===== src/rtl/asynchronous_fifo_write_packer.sv =====
// rtl/asynchronous_fifo_write_packer.sv - packs narrow stream beats into wide FIFO words with a lane-valid mask
//
// Purpose: write-domain front end of the asynchronous FIFO. Accepts RATIO beats of
// INPUT_WIDTH bits (little-endian lane order) and emits one OUTPUT_WIDTH word plus a
// RATIO-bit lane mask per completed word. A word closes on the last lane or on
// input_last; unused lanes are filled with PAD_VALUE. write_flush drops partial and
// held words.
//
// Ports:
//   write_clock        write-domain clock
//   write_resetn       asynchronous active-low reset
//   write_flush        synchronous flush (shared with the FIFO write_flush)
//   input_valid        input beat valid
//   input_ready        input beat accepted when input_valid && input_ready
//   input_data         input beat payload
//   input_last         close the current word after this beat
//   fifo_write_full    FIFO full flag, used as backpressure
//   fifo_write_enable  write strobe to the FIFO
//   fifo_write_data    packed data word (driven by the hold stage)
//   fifo_write_mask    lane-valid mask; bit k set = lane k holds real data
//   partial_pending    assembly buffer holds at least one uncommitted beat

module asynchronous_fifo_write_packer #(
    parameter int INPUT_WIDTH  = 8,
    parameter int RATIO        = 4,
    parameter int RATIO_LOG2   = $clog2(RATIO),
    parameter int OUTPUT_WIDTH = INPUT_WIDTH * RATIO,
    parameter logic [INPUT_WIDTH-1:0] PAD_VALUE = '0
) (
    input  logic                    write_clock,
    input  logic                    write_resetn,
    input  logic                    write_flush,
    input  logic                    input_valid,
    output logic                    input_ready,
    input  logic [INPUT_WIDTH-1:0]  input_data,
    input  logic                    input_last,
    input  logic                    fifo_write_full,
    output logic                    fifo_write_enable,
    output logic [OUTPUT_WIDTH-1:0] fifo_write_data,
    output logic [RATIO-1:0]        fifo_write_mask,
    output logic                    partial_pending
);

    localparam int MASK_WIDTH = RATIO;
    localparam logic [OUTPUT_WIDTH-1:0] PAD_WORD = {RATIO{PAD_VALUE}};
    localparam logic [RATIO_LOG2-1:0]   LAST_LANE = RATIO_LOG2'(RATIO - 1);

    // Assembly buffer
    logic [OUTPUT_WIDTH-1:0] assembly_data;
    logic [MASK_WIDTH-1:0]   assembly_mask;
    logic [RATIO_LOG2-1:0]   lane;

    // One-entry hold stage feeding the FIFO
    logic                    hold_valid;
    logic [OUTPUT_WIDTH-1:0] hold_data;
    logic [MASK_WIDTH-1:0]   hold_mask;

    logic                    accept;
    logic                    complete;
    logic [OUTPUT_WIDTH-1:0] merged_data;
    logic [MASK_WIDTH-1:0]   merged_mask;

    assign fifo_write_enable = hold_valid && !fifo_write_full && !write_flush;
    // Conservative: the hold stage must be empty or draining this cycle before a
    // new beat is taken, so a completing beat always has somewhere to land.
    assign input_ready       = !write_flush && (!hold_valid || fifo_write_enable);
    assign accept            = input_valid && input_ready;
    assign complete          = accept && ((lane == LAST_LANE) || input_last);

    assign fifo_write_data   = hold_data;
    assign fifo_write_mask   = hold_mask;

    // Current beat merged into the assembly buffer; becomes either the new
    // assembly state or, on completion, the word loaded into the hold stage.
    always_comb begin
        merged_data = assembly_data;
        merged_data[lane*INPUT_WIDTH +: INPUT_WIDTH] = input_data;
        merged_mask = assembly_mask | (MASK_WIDTH'(1) << lane);
    end

    always_ff @(posedge write_clock or negedge write_resetn) begin
        if (!write_resetn) begin
            assembly_data   <= PAD_WORD;
            assembly_mask   <= '0;
            lane            <= '0;
            partial_pending <= 1'b0;
            hold_valid      <= 1'b0;
            hold_data       <= '0;
            hold_mask       <= '0;
        end else if (write_flush) begin
            assembly_data   <= PAD_WORD;
            assembly_mask   <= '0;
            lane            <= '0;
            partial_pending <= 1'b0;
            hold_valid      <= 1'b0;
            hold_data       <= '0;
            hold_mask       <= '0;
        end else begin
            if (fifo_write_enable) begin
                hold_valid <= 1'b0;
            end
            if (accept) begin
                if (complete) begin
                    // Reload wins over the drain above when both happen together.
                    hold_valid      <= 1'b1;
                    hold_data       <= merged_data;
                    hold_mask       <= merged_mask;
                    assembly_data   <= PAD_WORD;
                    assembly_mask   <= '0;
                    lane            <= '0;
                    partial_pending <= 1'b0;
                end else begin
                    assembly_data   <= merged_data;
                    assembly_mask   <= merged_mask;
                    lane            <= lane + RATIO_LOG2'(1);
                    partial_pending <= 1'b1;
                end
            end
        end
    end

endmodule


===== config.mk =====
export PLATFORM = ihp-sg13g2
export DESIGN_NAME = asynchronous_fifo_write_packer
export DESIGN_NICKNAME = d
export VERILOG_FILES = /design/src/rtl/asynchronous_fifo_write_packer.sv
export SDC_FILE = /design/constraint.sdc
export NUM_CORES = 1
export LEC_CHECK = 0
export BUFFER_PORTS_ARGS = -buffer_cell sg13g2_buf_2
export CORE_MARGIN = 17
export CORE_UTILIZATION = 50
export DETAILED_ROUTE_END_ITERATION = 7
export HOLD_SLACK_MARGIN = 0.15
export PLACE_DENSITY = 0.83
export SYNTH_ARGS = -nofsm -noshare
export SYNTH_HDL_FRONTEND = slang
export SYNTH_SLANG_ARGS = --single-unit

===== constraint.sdc =====
create_clock -name write_clock -period 1.1 [get_ports write_clock]
set_input_delay 0.11 -clock write_clock [delete_from_list [all_inputs] [get_ports write_clock]]
set_output_delay 0.11 -clock write_clock [all_outputs]
set_load 0.1 [all_outputs]

===== ihp-sg13g2_excerpts/config.mk =====
# Some lines of ihp-sg13g2/config.mk
# The design's config.mk overrides what is set with ?=.
export DONT_USE_CELLS += \
sg13g2_lgcp_1 \
sg13g2_sighold \
sg13g2_slgcp_1 \
sg13g2_dfrbp_2
export IO_PLACER_V ?= Metal2
export IO_PLACER_H ?= Metal3
export MIN_ROUTING_LAYER    ?= Metal2
export MAX_ROUTING_LAYER    ?= Metal5

===== ihp-sg13g2_excerpts/tech.lef =====
# Some lines of ihp-sg13g2/lef/sg13g2_tech.lef
LAYER Metal1
  TYPE ROUTING ;
  DIRECTION HORIZONTAL ;
  PITCH 0.42 ;
  WIDTH 0.16 ;
END Metal1
LAYER Metal2
  TYPE ROUTING ;
  DIRECTION VERTICAL ;
  PITCH 0.48 ;
  WIDTH 0.20 ;
END Metal2
LAYER Metal3
  TYPE ROUTING ;
  DIRECTION HORIZONTAL ;
  PITCH 0.42 ;
  WIDTH 0.20 ;
END Metal3
LAYER Metal4
  TYPE ROUTING ;
  DIRECTION VERTICAL ;
  PITCH 0.48 ;
  WIDTH 0.20 ;
END Metal4
LAYER Metal5
  TYPE ROUTING ;
  DIRECTION HORIZONTAL ;
  PITCH 0.42 ;
  WIDTH 0.20 ;
END Metal5
# Some lines of ihp-sg13g2/lef/sg13g2_stdcell.lef
SITE CoreSite
  CLASS CORE ;
  SIZE 0.48 BY 3.78 ;
END CoreSite

===== ihp-sg13g2_excerpts/setRC.tcl =====
# Some lines of ihp-sg13g2/setRC.tcl
# Resistance in kohm and capacitance in pF, per um of wire. Final timing uses extracted values instead.
set_layer_rc -layer Metal2 -resistance 2.53519E-03 -capacitance 1.69121E-04
set_layer_rc -layer Metal3 -resistance 1.54329E-03 -capacitance 1.82832E-04
set_layer_rc -layer Metal4 -resistance 6.31424E-04 -capacitance 1.66454E-04
set_layer_rc -layer Metal5 -resistance 6.84051E-04 -capacitance 8.57431E-05
set_wire_rc -signal -resistance 2.07259E-03 -capacitance 1.73072E-04
set_wire_rc -clock -resistance 2.48603E-03 -capacitance 1.44812E-04

===== ihp-sg13g2_excerpts/cells.lib =====
/* An excerpt, not the whole library; the values are those that the flow read. Cells: for some kinds
   of gate, the type with the most instances after synthesis (run 1). It also covers part of the
   worst setup path after layout (run 1). Some of that path's arcs have their delay table, in full.
   Other cells, attributes and tables are omitted. */
/* ihp-sg13g2/lib/sg13g2_stdcell_typ_1p20V_25C.lib */
library (sg13g2_stdcell_typ_1p20V_25C) {
  delay_model : table_lookup;
  capacitive_load_unit (1,pf);
  leakage_power_unit : "1pW";
  time_unit : "1ns";
  voltage_unit : "1V";
  nom_temperature : 25;
  nom_voltage : 1.2;
  operating_conditions (sg13g2_stdcell_typ_1p20V_25C) {
    process : 1;
    temperature : 25;
    voltage : 1.2;
  }
  lu_table_template (TIMING_DELAY_7x7ds1) {
    variable_1 : input_net_transition;
    variable_2 : total_output_net_capacitance;
  }
  cell (sg13g2_dfrbpq_1) {
    area : 48.9888;
    cell_leakage_power : 510.516;
    pin (Q) {
      direction : "output";
      function : "IQ";
      max_capacitance : 0.3;
    }
    pin (CLK) {
      direction : "input";
      capacitance : 0.00276968;
      rise_capacitance : 0.00296935;
      fall_capacitance : 0.00253673;
    }
    pin (D) {
      direction : "input";
      capacitance : 0.00141962;
      rise_capacitance : 0.00140953;
      fall_capacitance : 0.00142972;
    }
    pin (RESET_B) {
      direction : "input";
      capacitance : 0.00508666;
      rise_capacitance : 0.00509659;
      fall_capacitance : 0.00507838;
    }
    ff (IQ,IQN) {
      clear : "RESET_B'";
      clocked_on : "CLK";
      next_state : "D";
    }
  }
  cell (sg13g2_dlygate4sd3_1) {
    area : 16.3296;
    pin (X) {
      direction : "output";
      function : "A";
      max_capacitance : 0.3;
      timing () {
        related_pin : "A";
        timing_sense : positive_unate;
        timing_type : combinational;
        cell_fall (TIMING_DELAY_7x7ds1) {
          index_1 ("0.0186, 0.0966, 0.174, 0.3294, 0.6408, 1.263, 2.5074");
          index_2 ("0.001, 0.0234, 0.039, 0.0648, 0.108, 0.18, 0.3");
          values ( \
            "0.35893, 0.437052, 0.476526, 0.536837, 0.634141, 0.794506, 1.061", \
            "0.402075, 0.480173, 0.51913, 0.579847, 0.677245, 0.837373, 1.10383", \
            "0.438218, 0.516379, 0.555918, 0.616099, 0.71346, 0.873871, 1.14025", \
            "0.499116, 0.577275, 0.61644, 0.677031, 0.774362, 0.93469, 1.20117", \
            "0.593103, 0.671387, 0.710501, 0.770994, 0.868489, 1.02876, 1.29527", \
            "0.727564, 0.805561, 0.84478, 0.905353, 1.00285, 1.16316, 1.42966", \
            "0.90967, 0.988401, 1.02775, 1.08858, 1.18601, 1.34632, 1.61288" \
          );
        }
      }
    }
    pin (A) {
      direction : "input";
      capacitance : 0.00150175;
      rise_capacitance : 0.00148316;
      fall_capacitance : 0.00152035;
    }
  }
  cell (sg13g2_inv_1) {
    area : 5.4432;
    pin (Y) {
      direction : "output";
      function : "!(A)";
      max_capacitance : 0.3;
      timing () {
        related_pin : "A";
        timing_sense : negative_unate;
        timing_type : combinational;
        cell_rise (TIMING_DELAY_7x7ds1) {
          index_1 ("0.0186, 0.0966, 0.174, 0.3294, 0.6408, 1.263, 2.5074");
          index_2 ("0.001, 0.0234, 0.039, 0.0648, 0.108, 0.18, 0.3");
          values ( \
            "0.0205647, 0.0848969, 0.128137, 0.199515, 0.318905, 0.518173, 0.849492", \
            "0.0398334, 0.127379, 0.172342, 0.243951, 0.363448, 0.563548, 0.894211", \
            "0.0494593, 0.16103, 0.211237, 0.285953, 0.405855, 0.604919, 0.93662", \
            "0.06145, 0.213087, 0.276414, 0.363301, 0.491278, 0.693125, 1.02497", \
            "0.0755205, 0.288689, 0.374069, 0.487653, 0.64212, 0.86334, 1.20383", \
            "0.0904964, 0.386189, 0.508826, 0.663145, 0.869187, 1.1435, 1.52963", \
            "0.103076, 0.507299, 0.680755, 0.904929, 1.19043, 1.56201, 2.05537" \
          );
        }
      }
    }
    pin (A) {
      direction : "input";
      capacitance : 0.00286745;
      rise_capacitance : 0.0029192;
      fall_capacitance : 0.00281571;
    }
  }
  cell (sg13g2_mux2_1) {
    area : 18.144;
    cell_leakage_power : 246.339;
    pin (X) {
      direction : "output";
      function : "(!S*A0)+(S*A1)";
      max_capacitance : 0.3;
    }
    pin (A0) {
      direction : "input";
      capacitance : 0.00278055;
      rise_capacitance : 0.00282301;
      fall_capacitance : 0.00273808;
    }
    pin (A1) {
      direction : "input";
      capacitance : 0.00288461;
      rise_capacitance : 0.0029269;
      fall_capacitance : 0.00284232;
    }
    pin (S) {
      direction : "input";
      capacitance : 0.00505031;
      rise_capacitance : 0.00509659;
      fall_capacitance : 0.00500403;
    }
  }
  cell (sg13g2_nand2_1) {
    area : 7.2576;
    cell_leakage_power : 81.2456;
    pin (Y) {
      direction : "output";
      function : "!(A*B)";
      max_capacitance : 0.3;
    }
    pin (A) {
      direction : "input";
      capacitance : 0.00288593;
      rise_capacitance : 0.00292764;
      fall_capacitance : 0.00284422;
    }
    pin (B) {
      direction : "input";
      capacitance : 0.00297812;
      rise_capacitance : 0.00309603;
      fall_capacitance : 0.0028602;
    }
  }
  cell (sg13g2_nor2_1) {
    area : 7.2576;
    cell_leakage_power : 82.9235;
    pin (Y) {
      direction : "output";
      function : "!(A+B)";
      max_capacitance : 0.3;
    }
    pin (A) {
      direction : "input";
      capacitance : 0.00304068;
      rise_capacitance : 0.00301218;
      fall_capacitance : 0.00306918;
    }
    pin (B) {
      direction : "input";
      capacitance : 0.00291906;
      rise_capacitance : 0.00299277;
      fall_capacitance : 0.00284534;
    }
  }
  cell (sg13g2_o21ai_1) {
    area : 9.072;
    cell_leakage_power : 126.64;
    pin (Y) {
      direction : "output";
      function : "!((A1+A2)*B1)";
      max_capacitance : 0.3;
      timing () {
        related_pin : "A1";
        timing_sense : negative_unate;
        timing_type : combinational;
        cell_rise (TIMING_DELAY_7x7ds1) {
          index_1 ("0.0186, 0.0966, 0.174, 0.3294, 0.6408, 1.263, 2.5074");
          index_2 ("0.001, 0.0234, 0.039, 0.0648, 0.108, 0.18, 0.3");
          values ( \
            "0.0668415, 0.223627, 0.330984, 0.508018, 0.804765, 1.29807, 2.12143", \
            "0.0953483, 0.256032, 0.363672, 0.540956, 0.837477, 1.33134, 2.15476", \
            "0.113884, 0.283765, 0.391799, 0.569293, 0.86581, 1.36012, 2.18272", \
            "0.14018, 0.334521, 0.447091, 0.626565, 0.923634, 1.41808, 2.24234", \
            "0.177062, 0.419033, 0.545726, 0.737104, 1.04045, 1.5361, 2.35958", \
            "0.230108, 0.545586, 0.69841, 0.92049, 1.25197, 1.76604, 2.59242", \
            "0.311662, 0.729801, 0.929623, 1.20332, 1.59581, 2.17108, 3.04503" \
          );
        }
      }
    }
    pin (A1) {
      direction : "input";
      capacitance : 0.00337155;
      rise_capacitance : 0.00346418;
      fall_capacitance : 0.00327892;
    }
    pin (A2) {
      direction : "input";
      capacitance : 0.0033406;
      rise_capacitance : 0.00352754;
      fall_capacitance : 0.00315366;
    }
    pin (B1) {
      direction : "input";
      capacitance : 0.00320963;
      rise_capacitance : 0.00329962;
      fall_capacitance : 0.00311964;
    }
  }
}

==> Use of the excerpt's cells after synthesis (run 1) <==
{ "synth_cells_by_type": {"columns": ["cell_type", "count", "area_um2"], "rows": [
  ["dfrbpq_1", 76, 3723.1],
  ["nor2_1", 73, 529.8],
  ["mux2_1", 40, 725.8],
  ["o21ai_1", 33, 299.4],
  ["nand2_1", 31, 225.0],
  ["inv_1", 14, 76.2],
  ["types not in the excerpt (18)", 114, 1196.8],
  ["total", 381, 6776.1]
]} }

==> Slew, load and delay along the final worst setup path (run 1) <==
Extracted parasitics: loads include the wires, and delays are computed at the effective capacitance, not at the whole load.
{ "layout_path_start": {"path_type": "in2reg", "input_arrival_ns": 0.1100} }
{ "layout_arcs": {"columns": ["cell_type", "pins", "edge_in_out", "wire_delay_in_ns", "in_slew_ns", "load_cap_pF", "cell_delay_ns", "t_out_ns"], "rows": [
  ["dlygate4sd3_1", "A->X", "fall->fall", 0.0000, 0.0000, 0.0029, 0.3554, 0.4654],
  ["buf_2", "A->X", "fall->fall", 0.0000, 0.0368, 0.0239, 0.1000, 0.5655],
  ["inv_1", "A->Y", "fall->rise", 0.0005, 0.0487, 0.0220, 0.0966, 0.6625],
  ["nand3_1", "B->Y", "rise->fall", 0.0002, 0.0998, 0.0082, 0.1266, 0.7893],
  ["buf_2", "A->X", "fall->fall", 0.0001, 0.0960, 0.0488, 0.1614, 0.9507],
  ["buf_1", "A->X", "fall->fall", 0.0008, 0.0842, 0.0409, 0.1757, 1.1272],
  ["o21ai_1", "A1->Y", "fall->rise", 0.0006, 0.1317, 0.0044, 0.1284, 1.2561]
]} }
{ "layout_path_end": {"arrival_time_ns": 1.2562, "t_required_ns": 1.2990, "setup_slack_ns": 0.0428} }

==> impl_metrics.env, run 1 <==
export IMPL_outcome="finished with violations"
export IMPL_violations="fanout limit"
export IMPL_wl_um=13300
export IMPL_drv_slew=0
export IMPL_worstHoldStart="write_flush"
export IMPL_finalHoldViolCount=0
export IMPL_synth_main_ff_cell="dfrbpq_1"
export IMPL_netlist_area_um2=6780
export IMPL_hpwl_um=9760
export IMPL_postSynthNetCount=395
export IMPL_first_pass_iters=4
export IMPL_htreeDepth=4
export IMPL_peakVddDrop_mv=10.5
export IMPL_cts_sinks=76
export IMPL_path_max_fanout=8
export IMPL_io_buffers=52
export IMPL_finalCritPeriodShare_pct=96.1
export IMPL_hp_class="input pin to flop"
export IMPL_tightestPinTransition_ps=289
export IMPL_synth_most_common_cell="dfrbpq_1"
export IMPL_drt_wirelength_per_cell_um=26.2
export IMPL_cts_tree="built"
export IMPL_drt_iter0_drc=240
export IMPL_clock_skew_ps=6.08
export IMPL_syn_inst=381
export IMPL_grt_pass1_vias=3229
export IMPL_ctsLongestPathBuffers=2
export IMPL_synth_area_leader_cell="dfrbpq_1"
export IMPL_setup_violations=0
export IMPL_syn_to_final_growth_pct=21.8
export IMPL_grt_max_degree=17
export IMPL_post_route_util_pct=62.9
export IMPL_critPathKind="input pin to flop"
export IMPL_startpoint_type="input pin"
export IMPL_antenna_found_initial=0
export IMPL_top_layer="Metal5"
export IMPL_wl_metal3_um=5400
export IMPL_drc=0
export IMPL_wl_metal2_um=7170
export IMPL_cp_arrival_ps=1260
export IMPL_rows=30
export IMPL_fin_nets=520
export IMPL_hold_path_end="lane[0]"
export IMPL_gp_congestion=0.468
export IMPL_die_h_um=150
export IMPL_tap_cells=0
export IMPL_p_leak_nw=368
export IMPL_start_util_pct=51.7
export IMPL_synth_ff_latch_count=76
export IMPL_ios=53
export IMPL_fin_crit_ps=1060
export IMPL_drv_fanout=1
export IMPL_detail_route_antenna_nets=0
export IMPL_worstPathRequired_ps=1300
export IMPL_power_mw=6.56
export IMPL_min_path_cells=5
export IMPL_fp_dieW_um=150
export IMPL_drv_cap=0
export IMPL_rr_startpoint="lane[1]"
export IMPL_dp_cells=467
export IMPL_power_density_nw_per_um2=795
export IMPL_grt_pass1_wl_um=20800
export IMPL_vias=3146
export IMPL_drt_vias_per_instance=6.19
export IMPL_antennaDiodeCount=0
export IMPL_synth_top_cells_by_count="dfrbpq_1, nor2_1, mux2_1, nor3_1, o21ai_1"
export IMPL_grt_use_total_pct=8.20
export IMPL_grt_overflow_total=0
export IMPL_cts_clk_slew_worst_paths_ps=30
export IMPL_yosys_top_cells_area="dfrbpq_1, mux2_1, nor2_1, nor3_1, o21ai_1"
export IMPL_tns_ps=0
export IMPL_syn_avg_cell_area_um2=17.8
export IMPL_layout_cells_non_filler=508
export IMPL_cts_buffers=17
export IMPL_r2r_end="fifo_write_data[30]"
export IMPL_synth_top_area_share_pct=54.9
export IMPL_design_die_area_um2=22600
export IMPL_r2r_setup_slack_ps=50
export IMPL_clk_latency_ps=330
export IMPL_ys_types=24
export IMPL_maxSlewHeadroom_pct=88.5
export IMPL_metal4_length_um=736
export IMPL_core_region_area_um2=13100
export IMPL_cts_root_buf="buf_4"
export IMPL_endpoint_kind="flop"
export IMPL_fill_cells=618
export IMPL_ys_seq_area_share_pct=54.9
export IMPL_synth_warnings=1
export IMPL_drive_gt1_share_pct=21.7
export IMPL_reg2reg_depth=7
export IMPL_max_freq_mhz=946
export IMPL_grt_setup_unrepaired="false"
## metal layers
layer   track usage (%)  vias to the layer above
Metal3             12.0                      101
Metal5                0                        -
Metal1                -                     1608
Metal2             21.6                     1435
Metal4            0.387                        2
## metrics by stage
stage          setup slack, ps  hold slack [ps]  cell area, um^2
6_report                  42.8              200             8260
3_3_place_gp              92.0              269             7560
5_1_grt                   1.25              188             8260
2_1_floorplan             -101              206             6800
3_5_place_dp             -6.82              271             7560
4_1_cts                   11.7              183             8210
## how the worst max path moves through the flow
stage                     from                  end  slack [ps]  cells after the start
CTS                    lane[1]  fifo_write_data[26]          10                      6
finish              input_last     assembly_data[3]          40                      7
global placement       lane[0]    assembly_data[27]          90                      5
global route           lane[0]   fifo_write_data[0]           1                      7
detailed placement     lane[0]    assembly_data[30]          -7                      5
floorplan           hold_valid    assembly_data[24]        -100                      4
## power by group
part / internal [mW] / switching [mW]
clock network: 1.11 / 0.701
logic: 0.268 / 0.579
registers: 3.87 / 0.0406
total: 5.24 / 1.32
## state kept, by name (all words and copies together) (netlist names)
register	count
hold_valid	1
fifo_write_data	32
fifo_write_mask	4
lane	2
assembly_data	32
partial_pending	1
assembly_mask	4
## logic make-up (layout without fill, tap and decap cells)
family | Yosys count | count (layout) | share of synthesized area (%)
flops | 76 | 76 | 54.9
compound gates | 58 | 58 | 8.45
buf+inv | 41 | 168 | 6.21
simple gates | 166 | 166 | 19.7
mux | 40 | 40 | 10.7
## final cells by class
cell class                 instances  area [um^2]  area share, %
sequential                        76         3730           45.2
multi-input combinational        264         2650           32.1
timing repair buffer             132         1380           16.7
clock buffer                      17          392           4.75
inverter                          15         83.5           1.01
clock inverter                     4         21.8          0.264
## placed cells by master, fill, tap and decap left out, drive strengths merged, types with 2 or more instances in the layout
cell         instances
nor3                40
o21ai               33
mux2                40
inv                 19
dfrbpq              76
and3                 2
dlygate4sd3         13
a22oi               18
buf                136
nand2               31
nor2b                2
nor2                74
nand3                5
and2                 9
a21oi                6
## critical path, stage by stage
cell and delay [ps]:
dlygate4sd3_1 360, buf_2 100, inv_1 100, nand3_1 130, buf_2 160, buf_1 180
o21ai_1 130
## timing repair
action	CTS	global route
resized for setup	1	7
pin swaps	1	1
hold buffers	13	0
hold endpoints to repair	50	0
setup buffers	2	5
setup endpoints to repair	4	50
Power figures use the tool's default switching activity.
==> run 2, diff against run 1 <==
Settings changed: REMOVE_ABC_BUFFERS set to 1, SETUP_SLACK_MARGIN set to 0.05.
==> impl_metrics.env, run 2 (synthesis gave the netlist of run 1 again) <==
export IMPL_cp_arrival_ps=1210
export IMPL_min_path_cells=3
export IMPL_maxSlewHeadroom_pct=90.8
export IMPL_hpwl_um=9790
export IMPL_detail_route_antenna_nets=0
export IMPL_htreeDepth=4
export IMPL_startpoint_type="input pin"
export IMPL_drv_fanout=1
export IMPL_fill_cells=654
export IMPL_peakVddDrop_mv=8.00
export IMPL_multi_input_area_um2=2690
export IMPL_drc=0
export IMPL_power_mw=6.56
export IMPL_die_h_um=150
export IMPL_cts_root_buf="buf_4"
export IMPL_cts_buffers=17
export IMPL_critPathKind="input pin to flop"
export IMPL_cp_slowest_stage_delay_ps=400
export IMPL_finalCritPeriodShare_pct=92.2
export IMPL_critPathMostFrequentCell="dlygate4sd3_1"
export IMPL_grt_use_total_pct=8.37
export IMPL_wl_um=13300
export IMPL_pre_cts_slack_ps=-47.8
export IMPL_hp_class="input pin to flop"
export IMPL_crit_path_cell_trace="dlygate4sd3_1 > buf_2 > inv_1 > nand2_1 > dlygate4sd3_1 > o21ai_1"
export IMPL_cts_clk_slew_worst_paths_ps=30
export IMPL_cpMaxStageDelayCell="dlygate4sd3_1"
export IMPL_drive_gt1_share_pct=22.2
export IMPL_final_common_cell="dfrbpq_1"
export IMPL_p_leak_nw=358
export IMPL_cts_sinks=76
export IMPL_clk_latency_ps=330
export IMPL_design_die_area_um2=22600
export IMPL_reg2reg_depth=6
export IMPL_first_pass_iters=4
export IMPL_tap_cells=0
export IMPL_gp_congestion=0.477
export IMPL_setup_violations=0
export IMPL_regArea_um2=3730
export IMPL_drt_vias_per_instance=6.15
export IMPL_layout_common_cells="dfrbpq_1, nor2_1, buf_2"
export IMPL_vias=3104
export IMPL_power_density_nw_per_um2=791
export IMPL_rows=30
export IMPL_ctsLongestPathBuffers=2
export IMPL_start_util_pct=51.7
export IMPL_finalHoldViolCount=0
export IMPL_grt_use_metal2_pct=20.9
export IMPL_max_freq_mhz=986
export IMPL_setup_slack_ps=86.3
export IMPL_fp_dieW_um=150
export IMPL_ios=53
export IMPL_endpoint_kind="flop"
export IMPL_clock_skew_ps=7.15
export IMPL_fin_nets=517
export IMPL_grt_setup_unrepaired="true"
export IMPL_grt_busiest_layer="Metal2"
export IMPL_outcome="finished with violations"
export IMPL_grt_pass1_vias=3247
export IMPL_violations="fanout limit"
export IMPL_drt_iter0_drc=244
export IMPL_io_buffers=52
export IMPL_cts_tree="built"
export IMPL_metal3_usage_pct=13.0
export IMPL_path_max_fanout=5
export IMPL_core_region_area_um2=13100
export IMPL_worstPathRequired_ps=1300
export IMPL_antenna_found_initial=0
export IMPL_tightestPinTransition_ps=231
export IMPL_drv_cap=0
export IMPL_antennaDiodeCount=0
export IMPL_fin_crit_ps=1010
export IMPL_grt_max_degree=17
export IMPL_grt_pass1_wl_um=21200
export IMPL_drt_wirelength_per_cell_um=26.3
export IMPL_use_metal4_pct=0.510
export IMPL_grt_overflow_total=0
export IMPL_syn_to_final_growth_pct=22.2
export IMPL_drv_slew=0
==> run 2: cell count changes in the layout (fill, tap and decap cells not counted), sizes merged <==
cell,previous run,this run
buf,136,129
dlygate4sd3,13,17
==> run 2: metal layers <==
| metal | wire, um | vias to the layer above | share of wire [%] |
|---|---|---|---|
| Metal1 | - | 1607 | - |
| Metal2 | 6990 | 1389 | 53 |
| Metal3 | 5620 | 102 | 42 |
| Metal4 | 655 | 6 | 4.9 |
| Metal5 | 24 | - | 0.18 |
==> run 2: worst max-delay path: cells and delay by family <==
family                 cells  cell delay, ps
AO/OA/AOI/OAI              1             100
buffers and inverters      4             940
AND/OR/NAND/NOR            1              70
==> run 2: cell type report <==
type	instances	share of cell area (%)
clock buffers	17	4.73
multi-input cells	264	32.5
inverters	15	1.01
flip-flops and latches	76	45.0
clock inverters	4	0.263
repair buffers	129	16.6
==> run 2: what timing repair did <==
item,4_1_cts,5_1_grt
setup buffers,2,2
pin swaps,2,3
gates cloned,0,0
endpoints found under the setup margin,47,52
hold buffers,17,0
endpoints found under the hold margin,59,0
resized for setup,8,17
==> run 2: metrics by stage <==
step	std cells	instance area, um^2	TNS (ps)	hold slack (ps)	util (%)
finish	505	8280	0	182	63.2
global route	505	8280	0	186	63.2
CTS	503	8170	0	167	62.3
detailed placement	463	7440	-237	266	56.7
global placement	463	7440	0	264	56.7
floorplan	355	6440	-32000	163	-
==> run 2: power by group <==
group,internal [mW],switching [mW]
clock,1.11,0.704
sequential,3.87,0.0413
combinational,0.264,0.573
total,5.24,1.32
==> run 2: worst paths after layout <==
kind / end / start / slack (ps)
worst min register to register: assembly_data[25] / assembly_data[25] / 270
min in group asynchronous: fifo_write_data[16] / write_resetn / 350
worst min-delay path: fifo_write_data[11] / write_flush / 180
worst max-delay path: assembly_mask[1] / input_last / 90
worst max register to register: assembly_data[30] / lane[0] / 100
max in group asynchronous: assembly_data[9] / write_resetn / 360
==> run 3, diff against run 2 <==
Settings changed: ABC_AREA set to 1, PLACE_DENSITY 0.83 to 0.84, TNS_END_PERCENT set to 5.
==> impl_metrics.env, run 3 <==
export IMPL_reg2reg_depth=7
export IMPL_finalHoldViolCount=0
export IMPL_cts_sinks=76
export IMPL_layout_common_cells="nand2_1, dfrbpq_1, buf_2"
export IMPL_setup_slack_ps=50.3
export IMPL_placed_area_um2=7130
export IMPL_fp_dieW_um=148
export IMPL_fill_cells=626
export IMPL_drive_gt1_share_pct=20.1
export IMPL_cts_clk_slew_worst_paths_ps=30
export IMPL_ios=53
export IMPL_detail_route_antenna_nets=0
export IMPL_crit_path_cell_trace="nand2_2 > nand2_2 > nand3_1 > buf_2 > buf_2 > nand3_1 > nand2_1"
export IMPL_drc=0
export IMPL_crit_family="simple AND/OR/NAND/NOR gates"
export IMPL_outcome="finished with violations"
export IMPL_synth_top_area_share_pct=57.0
export IMPL_peakVddDrop_mv=11.2
export IMPL_drt_vias_per_instance=5.84
export IMPL_antennaDiodeCount=0
export IMPL_gp_congestion=0.468
export IMPL_worstHoldStart="write_flush"
export IMPL_worstPathRequired_ps=1320
export IMPL_synth_area_leader_cell="dfrbpq_1"
export IMPL_io_buffers=52
export IMPL_fin_crit_ps=1050
export IMPL_maxSlewHeadroom_pct=91.0
export IMPL_critPathKind="flop to flop"
export IMPL_path_max_fanout=8
export IMPL_drt_iter0_drc=227
export IMPL_grt_use_total_pct=7.78
export IMPL_grt_pass1_vias=3171
export IMPL_cp_slowest_stage_delay_ps=210
export IMPL_first_pass_iters=4
export IMPL_syn_inst=421
export IMPL_rr_startpoint="lane[0]"
export IMPL_start_util_pct=52.4
export IMPL_synth_main_ff_cell="dfrbpq_1"
export IMPL_hp_class="input pin to flop"
export IMPL_pre_cts_slack_ps=16.3
export IMPL_cts_buffers=17
export IMPL_tap_cells=0
export IMPL_synth_ff_latch_count=76
export IMPL_grt_setup_unrepaired="true"
export IMPL_die_h_um=148
export IMPL_synth_top_cells_by_count="nand2_1, dfrbpq_1, o21ai_1, inv_1, nand3_1"
export IMPL_grt_overflow_total=0
export IMPL_ys_seq_area_share_pct=57.0
export IMPL_ctsLongestPathBuffers=2
export IMPL_clock_skew_ps=2.55
export IMPL_p_leak_nw=337
export IMPL_cpMaxStageDelayCell="dfrbpq_2"
export IMPL_grt_pass1_wl_um=19400
export IMPL_yosys_top_cells_area="dfrbpq_1, nand2_1, o21ai_1, nand3_1, inv_1"
export IMPL_max_freq_mhz=953
export IMPL_min_path_cells=6
export IMPL_drv_cap=0
export IMPL_r2r_setup_slack_ps=50
export IMPL_drt_wirelength_per_cell_um=22.6
export IMPL_wl_um=12200
export IMPL_hold_path_end="lane[1]"
export IMPL_rows=29
export IMPL_startpoint_type="flop"
export IMPL_design_area_um2=7850
export IMPL_netlist_area_um2=6540
export IMPL_syn_to_final_growth_pct=20.2
export IMPL_power_density_nw_per_um2=790
export IMPL_violations="fanout limit"
export IMPL_hpwl_um=9070
export IMPL_hold_buffers=13
export IMPL_core_region_area_um2=12500
export IMPL_synth_warnings=1
export IMPL_r2r_end="fifo_write_data[5]"
export IMPL_tightestPinTransition_ps=224
export IMPL_synth_most_common_cell="nand2_1"
export IMPL_drv_fanout=1
export IMPL_finalCritPeriodShare_pct=95.4
export IMPL_syn_avg_cell_area_um2=15.5
export IMPL_cp_arrival_ps=1270
export IMPL_vias=3159
export IMPL_final_common_cell="nand2_1"
export IMPL_endpoint_kind="flop"
export IMPL_ys_types=18
export IMPL_grt_max_degree=17
export IMPL_antenna_found_initial=0
export IMPL_path_buf_inv=2
export IMPL_drv_slew=0
export IMPL_design_die_area_um2=22000
export IMPL_cts_tree="built"
export IMPL_fin_nets=553
export IMPL_clk_latency_ps=330
export IMPL_cts_root_buf="buf_4"
export IMPL_htreeDepth=4
export IMPL_setup_violations=0
-- run 3: layout make-up --
class	instances	area, um^2	area share, %
multi-input cells	272	2220	28.3
clock inverters	4	21.8	0.277
repair buffers	123	1230	15.6
flip-flops and latches	76	3730	47.4
clock buffers	17	392	4.99
inverters	49	269	3.42
-- run 3: cells by family after synthesis --
kind of cell | after synthesis | synth area share, %
AND/OR/NAND/NOR | 200 | 23.8
flip-flops | 76 | 57.0
buffers and inverters | 73 | 9.13
AO/OA/AOI/OAI | 72 | 10.1
-- run 3: power by group --
group | internal [mW] | switching [mW]
Combinational | 0.154 | 0.374
Clock | 1.11 | 0.706
Sequential | 3.84 | 0.0249
Total | 5.10 | 1.10
-- run 3: layer usage --
layer / routed length [um] / part of all wire, % / track usage, % / vias up
Metal1: - / - / - / 1633
Metal2: 6710 / 55 / 20.2 / 1442
Metal3: 5050 / 41 / 11.8 / 84
Metal4: 447 / 3.7 / 0.105 / 0
Metal5: 0 / 0 / 0 / -
-- run 3: worst max-delay path by stage --
| stage | to | cells past startpoint | startpoint |
|---|---|---|---|
| after detailed placement | fifo_write_data[4] | 7 | lane[0] |
| after global placement | fifo_write_data[4] | 7 | lane[0] |
| after floorplan | fifo_write_mask[0] | 5 | hold_valid |
| after CTS | fifo_write_data[8] | 7 | lane[1] |
| after global routing | fifo_write_data[21] | 7 | lane[0] |
| final | fifo_write_data[5] | 7 | lane[0] |
-- run 3: worst reg2reg max path: cells and delay by family, from the launching register on --
family	cells	stage delay (ps)
buf+inv	2	280
flops	1	210
simple gates	5	430
-- run 3: repair_timing --
action                                  in CTS  in global routing
setup buffers                                0                  5
resized for setup                            2                 14
endpoints found under the hold margin       70                  1
endpoints found under the setup margin      17                 62
pin swaps                                    0                  7
-- run 3: per-stage QoR --
step	utilization, %	TNS (ps)	power, mW	hold slack, ps	std cells
after detailed placement	57.2	0	4.38	274	503
after global placement	57.2	0	4.37	269	503
final	63.0	0	6.20	133	541
after floorplan	-	-44900	4.18	163	397
after global routing	63.0	-0.0618	6.39	146	541
after CTS	62.3	0	6.21	114	537
